--- src/rtl/len_counter_bank_pkg.sv ---
// Shared constants, types and helpers for the sound-chip length counter bank.
// Package name: snd_len_pkg.
package snd_len_pkg;

  localparam int SHORT_LEN_W   = 6;
  localparam int SHORT_MAX     = 64;
  localparam int DEFAULT_LEN_W = 8;

  // Counter value for the default build: one bit wider than the load field
  // so it can hold 2^LEN_W.
  typedef logic [DEFAULT_LEN_W:0] len_cnt_t;

  // Full-scale count of a channel: 64 for short channels, 2^len_w otherwise.
  function automatic int len_max(bit is_short, int len_w);
    return is_short ? SHORT_MAX : (1 << len_w);
  endfunction

endpackage

--- src/rtl/len_counter_bank_if.sv ---
// Control/status bundle between the register block and the length counter bank.
// master drives the strobes and levels; slave (the bank) returns status.
interface len_counter_bank_if #(
  parameter int N_CH  = 4,
  parameter int LEN_W = 8
);

  logic                      len_tick;
  logic                      seq_skip_len;
  logic [N_CH-1:0]           len_we;
  logic [N_CH*LEN_W-1:0]     len_load;
  logic [N_CH-1:0]           trigger;
  logic [N_CH-1:0]           len_enable;
  logic [N_CH-1:0]           chan_enable;
  logic [N_CH*(LEN_W+1)-1:0] len_count;
  logic [N_CH-1:0]           expired;

  modport master (
    output len_tick, seq_skip_len, len_we, len_load, trigger, len_enable,
    input  chan_enable, len_count, expired
  );

  modport slave (
    input  len_tick, seq_skip_len, len_we, len_load, trigger, len_enable,
    output chan_enable, len_count, expired
  );

endinterface

--- src/rtl/len_counter_chan.sv ---
// One length-counter channel: counter, channel-enable flag and expiry pulse.
// Optional enable-edge extra clock and reduced trigger reload under the
// LEN_EXTRA_CLOCK_EN macro.
module len_counter_chan
  import snd_len_pkg::*;
#(
  parameter bit IS_SHORT = 1'b1,
  parameter int LEN_W    = 8
) (
  input  logic             clk,
  input  logic             rst,
  input  logic             len_tick,
  input  logic             seq_skip_len,
  input  logic             len_we,
  input  logic [LEN_W-1:0] len_load,
  input  logic             trigger,
  input  logic             len_enable,
  output logic [LEN_W:0]   count,
  output logic             chan_enable,
  output logic             expired
);

  localparam int             CW         = LEN_W + 1;
  localparam logic [LEN_W:0] MAX        = CW'(len_max(IS_SHORT, LEN_W));
  localparam logic [LEN_W:0] FIELD_MASK = IS_SHORT ? CW'((1 << SHORT_LEN_W) - 1)
                                                   : CW'((1 << LEN_W) - 1);

  logic [LEN_W:0] cnt_wr;
  logic [LEN_W:0] cnt_clk;
  logic [LEN_W:0] cnt_next;
  logic           en_next;
  logic           exp_next;
  logic           extra_clk;
  logic           reload_less;

`ifdef LEN_EXTRA_CLOCK_EN
  logic len_enable_q;

  // Registered copy of len_enable for 0->1 edge detection.
  always_ff @(posedge clk) begin
    if (rst) len_enable_q <= 1'b0;
    else     len_enable_q <= len_enable;
  end

  assign extra_clk   = len_enable & ~len_enable_q & seq_skip_len;
  assign reload_less = len_enable & seq_skip_len;
`else
  logic unused_seq_skip;
  assign unused_seq_skip = seq_skip_len;
  assign extra_clk       = 1'b0;
  assign reload_less     = 1'b0;
`endif

  // Next state: write, then optional extra clock, then trigger, then tick.
  always_comb begin
    // NOTE: every variable gets a default first so no path leaves it unassigned,
    // which would otherwise infer a latch.
    en_next  = chan_enable;
    exp_next = 1'b0;
    cnt_wr   = len_we ? (MAX - ({1'b0, len_load} & FIELD_MASK)) : count;
    cnt_clk  = cnt_wr;

    if (extra_clk && cnt_wr != '0) begin
      cnt_clk = cnt_wr - CW'(1);
      if (cnt_clk == '0 && !trigger) begin
        en_next  = 1'b0;
        exp_next = 1'b1;
      end
    end

    cnt_next = cnt_clk;

    if (trigger) begin
      en_next = 1'b1;
      if (cnt_clk == '0) cnt_next = reload_less ? (MAX - CW'(1)) : MAX;
    end else if (len_tick && len_enable && cnt_clk != '0) begin
      cnt_next = cnt_clk - CW'(1);
      if (cnt_next == '0) begin
        en_next  = 1'b0;
        exp_next = 1'b1;
      end
    end
  end

  // State and registered outputs.
  always_ff @(posedge clk) begin
    // NOTE: sequential state uses non-blocking assignments so all registers
    // update together from pre-edge values.
    if (rst) begin
      count       <= '0;
      chan_enable <= 1'b0;
      expired     <= 1'b0;
    end else begin
      count       <= cnt_next;
      chan_enable <= en_next;
      expired     <= exp_next;
    end
  end

endmodule

--- src/rtl/len_counter_bank.sv ---
// Multi-channel length counter bank for the sound chip.
// Optional macro: LEN_EXTRA_CLOCK_EN (enable-edge extra clock, reduced reload).
module len_counter_bank #(
  parameter int              N_CH       = 4,
  parameter int              LEN_W      = 8,
  parameter logic [N_CH-1:0] SHORT_MASK = 4'b1011
) (
  input  logic               clk,
  input  logic               rst,
  len_counter_bank_if.slave  bus
);

  logic [N_CH-1:0][LEN_W:0] count_arr;
  logic [N_CH-1:0]          en_arr;
  logic [N_CH-1:0]          exp_arr;

  // One independent counter per channel, slicing the flattened buses.
  for (genvar i = 0; i < N_CH; i++) begin : g_ch
    len_counter_chan #(
      .IS_SHORT (SHORT_MASK[i]),
      .LEN_W    (LEN_W)
    ) u_chan (
      .clk          (clk),
      .rst          (rst),
      .len_tick     (bus.len_tick),
      .seq_skip_len (bus.seq_skip_len),
      .len_we       (bus.len_we[i]),
      .len_load     (bus.len_load[i*LEN_W +: LEN_W]),
      .trigger      (bus.trigger[i]),
      .len_enable   (bus.len_enable[i]),
      .count        (count_arr[i]),
      .chan_enable  (en_arr[i]),
      .expired      (exp_arr[i])
    );
  end

  assign bus.len_count   = count_arr;
  assign bus.chan_enable = en_arr;
  assign bus.expired     = exp_arr;

endmodule

--- src/flat_wrapper.sv ---
// flat-port wrapper written by rule: the top's interface ports become plain ports
module len_counter_bank_flat 
#(
  parameter int              N_CH       = 4,
  parameter int              LEN_W      = 8,
  parameter logic [N_CH-1:0] SHORT_MASK = 4'b1011
)
  (clk, rst, bus_len_tick, bus_seq_skip_len, bus_len_we, bus_len_load, bus_trigger, bus_len_enable, bus_chan_enable, bus_len_count, bus_expired);
  len_counter_bank_if #(.N_CH(N_CH), .LEN_W(LEN_W)) bus_i ();
  input  logic clk;
  input  logic rst;
  input wire logic [$bits(bus_i.len_tick)-1:0] bus_len_tick;
  input wire logic [$bits(bus_i.seq_skip_len)-1:0] bus_seq_skip_len;
  input wire logic [$bits(bus_i.len_we)-1:0] bus_len_we;
  input wire logic [$bits(bus_i.len_load)-1:0] bus_len_load;
  input wire logic [$bits(bus_i.trigger)-1:0] bus_trigger;
  input wire logic [$bits(bus_i.len_enable)-1:0] bus_len_enable;
  output wire logic [$bits(bus_i.chan_enable)-1:0] bus_chan_enable;
  output wire logic [$bits(bus_i.len_count)-1:0] bus_len_count;
  output wire logic [$bits(bus_i.expired)-1:0] bus_expired;
  assign bus_i.len_tick = bus_len_tick;
  assign bus_i.seq_skip_len = bus_seq_skip_len;
  assign bus_i.len_we = bus_len_we;
  assign bus_i.len_load = bus_len_load;
  assign bus_i.trigger = bus_trigger;
  assign bus_i.len_enable = bus_len_enable;
  assign bus_chan_enable = bus_i.chan_enable;
  assign bus_len_count = bus_i.len_count;
  assign bus_expired = bus_i.expired;
  len_counter_bank #(.N_CH(N_CH), .LEN_W(LEN_W), .SHORT_MASK(SHORT_MASK)) u_core (.clk(clk), .rst(rst), .bus(bus_i));
endmodule
--- config.mk ---
export PLATFORM = ihp-sg13g2
export DESIGN_NAME = len_counter_bank_flat
export DESIGN_NICKNAME = d
export VERILOG_FILES = /design/src/rtl/len_counter_bank_pkg.sv /design/src/rtl/len_counter_bank_if.sv /design/src/rtl/len_counter_chan.sv /design/src/rtl/len_counter_bank.sv /design/src/flat_wrapper.sv
export SDC_FILE = /design/constraint.sdc
export NUM_CORES = 1
export LEC_CHECK = 0
export BUFFER_PORTS_ARGS = -buffer_cell sg13g2_buf_2
export CAP_MARGIN = 20
export CORE_AREA = 24 24 147 150
export CTS_BUF_LIST = sg13g2_buf_2 sg13g2_buf_4 sg13g2_buf_8
export DETAILED_ROUTE_END_ITERATION = 12
export DIE_AREA = 0 0 171 174
export GPL_TIMING_DRIVEN = 0
export PLACE_DENSITY_LB_ADDON = 0.15
export REMOVE_ABC_BUFFERS = 1
export SYNTH_ARGS = -nofsm -noshare
export SYNTH_HDL_FRONTEND = slang
export SYNTH_SLANG_ARGS = --single-unit
--- constraint.sdc ---
create_clock -name clk -period 3.9 [get_ports clk]
set_input_delay 0.585 -clock clk [delete_from_list [all_inputs] [get_ports clk]]
set_output_delay 0.585 -clock clk [all_outputs]
set_load 0.005 [all_outputs]
Word-level counts from Yosys, hierarchy flattened
Cells that the tools add are included.
Storage, ports and cells
  register bits after elaboration: 44
  input bits: 48
  output and inout port bits: 44
Cells by class
  add/sub/neg operators: 8
  multiplexer cells: 32
  bitwise operators: 4
  reductions and logical operators: 36
Operators by type and width (number)
  9-bit two-way mux: 16
  9-bit logical NOT: 8
  9-bit nonzero test: 4
  9-bit by 1-bit subtractor with 9-bit output, second input constant: 4
  7-bit by 6-bit subtractor with 8-bit output, first input constant: 3
  1-bit two-way mux: 16
  2-bit nonzero test: 8
  3-bit OR reduction: 4
  9-bit by 8-bit subtractor with 9-bit output, first input constant: 1
  1-bit logical AND: 8
  2-bit AND reduction: 4
  1-bit inverter: 4

Longest topological paths before layout
  depth in word-level cells: 7
  mapped depth: 9
  mapped depth without buffers: 6

Cells and area by module
A second synthesis with hierarchy kept.
Unflattened totals
  cell total of the unflattened synthesis: 457
  area, all modules: 6441.0 um^2
By module, submodules not included
  len_counter_chan at u_core.g_ch[0].u_chan ...: times used 3, cells each 112, area an instance 1593.0 um^2, seq. area each 538.9 um^2
  len_counter_chan at u_core.g_ch[2].u_chan: times used 1, cells each 121, area an instance 1661.9 um^2, seq. area each 538.9 um^2

Least setup slack after synthesis
No wires, ideal clock.
  path type: input to register
  start point: in bus_len_load[16]
  end point: reg u_core.g_ch[2].u_chan.count[8]
  setup time: 0.138 ns
  arrival time: 1.678 ns
  required time: 3.762 ns
  setup slack: 2.084 ns
  cell stages on the path: 7
  buffers on the path: 1
  path through: buf_8 > nor4_2 > nand4_1 > a221oi_1 > nand3_1 > or3_1 > a221oi_1
On the way
  longest elaborated chain between the ends: 6
  elaborated cells between the ends (all ways): 9
RTL lines
  from (decl): RTL line flat_wrapper.sv:15  | input wire logic [$bits(bus_i.len_load)-1:0] bus_len_load;
  9-bit by 8-bit subtractor with 9-bit output *: RTL line len_counter_chan.sv:60  | cnt_wr = len_we ? (MAX - ({1'b0, len_load} & FIELD_MASK)) : count;
  9-bit two-way mux *: RTL line len_counter_chan.sv:60
  branches (longest 3 deep; another with 9-bit by 1-bit subtractor with 9-bit output)
  9-bit two-way mux *: RTL line len_counter_chan.sv:73  | if (trigger) begin
  to (signal assigned): RTL line len_counter_chan.sv:94  | count <= cnt_next;
  to (decl): RTL line len_counter_chan.sv:18  | output logic [LEN_W:0] count,
Every way passes the cells marked *.
A chain may end at the register's enable or synchronous reset.

Final worst setup path
Ends and elaborated chain as after synthesis.

==> metrics.log <==
INFO  metric status = finished, final reports clean
INFO  metric post-route-period-util = 52.0%
INFO  metric total_count_of_max_transition_violations_in_the_final_report = 0
INFO  metric taps = 0
INFO  metric routed_wl = 13300 µm
INFO  metric synth_top_cells_by_area = dfrbpq_1 (36%), nor2_1 (5.8%), o21ai_1 (5.7%)
INFO  metric power.leakage = 0.514 µW
INFO  metric drive_above_1_share = between 10% and 20%
INFO  metric initial_core_util = about two fifths
INFO  metric cp_buf_inv_count = 2
INFO  metric power-per-cell-area = 145 nW/µm²
INFO  metric timing_worst_slew_pin_value = approximately 0.46 ns
INFO  metric min_path_type = reg2reg
INFO  metric startpoint_class = input pin
INFO  metric cp-end-kind = register
INFO  metric drt.antenna.violating_nets = 0
INFO  metric yosys-top-cells-count = nor2_1 (47), dfrbpq_1 (44), o21ai_1 (37)
INFO  metric remaining_drc_errors = 0
INFO  metric timing.fmax = around 490 MHz
INFO  metric criticalPathCategory = in2reg
INFO  metric cts.sinks = 44
INFO  metric synth_sequential_area_ratio = 36.4%
INFO  metric drt_pass1_iterations = 4
INFO  metric global_route_wire_length_before_repair = 20800 µm
INFO  metric post_synth.cell_area_avg = roughly 14 µm²
INFO  metric detailroute.via_count = 3172
INFO  metric final_critical_path_setup_slack = 1.87 ns
INFO  metric dpl_worst_slack = ~1.7 ns
INFO  metric drv_fanout = 0
INFO  metric post-synth-top-area-cell = dfrbpq_1
INFO  metric fillers = 926
INFO  metric synthesis.yosys.warnings = 1
INFO  metric final_area = approximately 7000 µm²
INFO  metric clock_tree_from_tritoncts = built
INFO  metric cts_resized = 0
INFO  metric io-pin-count = 92
INFO  metric timing.critical_path.required = just under 4 ns
INFO  metric skew = 0.0130 ns
INFO  metric cp_data_arrival_time = around 2.1 ns
INFO  metric path_delay_family = simple AND/OR/NAND/NOR gates
INFO  metric number_of_rows_created_at_floorplan = 32
INFO  metric route.detailed.wl_per_inst = 24.2 µm
INFO  metric grt_pass1_vias = 3263
INFO  metric detailedRoute.firstIterationViolations = 150
INFO  metric grt_setup_unrepaired = no
INFO  metric cp_slowest_cell = a221oi_1
INFO  metric synth_top_flop_cell = dfrbpq_1
INFO  metric final_period_minus_worst_setup_slack = 2.03 ns
INFO  metric cpPeakStageDelay = 0.33 ns
INFO  metric die_y = 174 µm
INFO  metric worst_skew_pair.late_latency = between 0.2 and 0.25 ns
INFO  metric max-vdd-ir-drop = about 1.1 mV
INFO  metric synth.ff_latch_count = 44
INFO  metric grt-ovfl-total = 0
INFO  metric fin_hold_ws = between 0.3 and 0.4 ns
INFO  metric clockRootBuffer = buf_4
INFO  metric grt_antenna_before_repair = 0
INFO  metric final_nets = 596
INFO  metric cts.repair_timing.setup_buffer_count = 0
INFO  metric portBuffers = between 80 and 90
INFO  metric critPathMaxFanout = 8
INFO  metric crit_path_cell_trace = buf_2 -> buf_1 -> nor4_2 -> nand4_1 -> a221oi_1 -> nand3_1 -> or3_1 -> a221oi_1
INFO  metric synth.cell_area = between 5000 and 6000 µm²
INFO  metric die-area = 29800 µm²
INFO  metric global_route.usage.total = between 6 and 7%
INFO  metric cts_hold_buffers = 0
INFO  metric path_clk_slew = 0.04 ns
INFO  metric post_synth_inst_count = 423
INFO  metric count_of_endpoints_failing_setup_in_the_final_report = 0
INFO  metric antenna_cells_inserted = 0
INFO  metric core_area = 14900 µm²
INFO  metric seq_area = around 2200 µm²
INFO  metric hold_path_depth = 2
INFO  metric dpl.hpwl = 10700 µm
INFO  metric crit_path_frequent_cell = a221oi_1
INFO  metric numCtsBuffers = 9
INFO  metric worstSetupPathDepth = 8
INFO  metric largest_net_degree_at_the_start_of_global_routing = 9
INFO  metric post-synth-top-area-fraction = 36.4%
INFO  metric avgViaCountPerCell = 5.77
INFO  metric slew-limit-headroom = 81.6%
INFO  metric areaGrowthSynthToFinish = 18.0%
INFO  metric depth_of_the_worst_register_to_register_path = 5
INFO  metric final-hold-violation-count = 0
INFO  metric fin_tns_setup = 0 ns
INFO  metric multi_input_comb_area = 3330 µm²
INFO  metric gp_routability_congestion = 0.516
INFO  metric maxCapViolCount = 0
INFO  metric synthMostInstantiatedCell = nor2_1
INFO  metric chipWidth = 171 µm
INFO  metric cts-htree-levels = 3
INFO  metric placedInstanceArea = 6840 µm²
INFO  metric synth.distinct_cells = 35
INFO  metric ctsLongestPathBuffers = 2
==> through the flow <==
stage / power [µW] / utilization (%) / instances
2_1_floorplan: 749 / - / 432
3_3_place_gp: 817 / 45.0 / 516
3_5_place_dp: 825 / 46.0 / 537
4_1_cts: 1020 / 47.1 / 550
5_1_grt: 1070 / 47.1 / 550
6_report: 1010 / 47.1 / 550
==> layer usage <==
metal	vias to the layer above	GRT usage (%)	wire length, µm
Metal1	1720	-	-
Metal2	1414	15.3	7230
Metal3	38	9.50	5920
Metal4	0	0	137
Metal5	-	0	0
==> layout make-up <==
class,count,share of cell area [%]
Tie cell,44,4.56
Multi-Input combinational cell,322,47.7
Sequential cell,44,30.8
Timing Repair Buffer,105,13.1
Clock inverter,4,0.311
Clock buffer,9,1.87
Inverter,22,1.71
==> worst reg2reg max path, stage by stage, from the launching register on <==
cell	delay, ns
dfrbpq_1	0.19
or3_1	0.17
a221oi_1	0.40
nand4_1	0.26
or3_1	0.18
a21oi_1	0.07
==> worst paths after layout <==
kind / start / end / slack (ns)
setup / recovery: bus_len_load[16] / u_core.g_ch[2].u_chan.count[8]$_SDFF_PP0_ / 1.87
hold / removal: u_core.g_ch[1].u_chan.count[8]$_SDFF_PP0_ / u_core.g_ch[1].u_chan.count[8]$_SDFF_PP0_ / 0.31
setup reg to reg: u_core.g_ch[0].u_chan.count[2]$_SDFF_PP0_ / u_core.g_ch[0].u_chan.count[7]$_SDFF_PP0_ / 2.51
hold reg to reg: u_core.g_ch[1].u_chan.count[8]$_SDFF_PP0_ / u_core.g_ch[1].u_chan.count[8]$_SDFF_PP0_ / 0.31
==> cell usage in the layout (no fill, tap or decap), drive strengths merged, types with 4 or more instances in the layout <==
master and n:
or2 9, or3 14, dfrbpq 44, buf 114, nor3 12, xnor2 16, a22oi 6, tiehi 44
a21oi 32, and3 8, and2 13, nand3b 4, or4 10, xor2 7, a21o 6, a221oi 10
nand3 14, o21ai 37, nor2b 9, nand2b 8, nor2 47, mux2 13, nand4 9, nand2 26
inv 26, nor4 10
==> cells by family after synthesis <==
kind of cell	count (synthesis)	synth area share (%)
compound gates	91	15.5
xor+xnor	23	5.63
buf+inv	56	7.25
flops	44	36.4
mux	13	4.01
other cells	1	0.122
simple gates	195	31.1
==> sequential cells by signal, indices dropped and copies added, names as in the netlist <==
| register | flops |
|---|---|
| u_core.g_ch.u_chan.count | 36 |
| u_core.g_ch.u_chan.expired | 4 |
| u_core.g_ch.u_chan.chan_enable | 4 |
==> report_power, final <==
group | switching, µW | internal [µW]
combinational | 92.5 | 74.3
sequential | 13.5 | 638
clock | 106 | 88.0
total | 212 | 800
No activity file was read; power rests on OpenSTA's default activity.
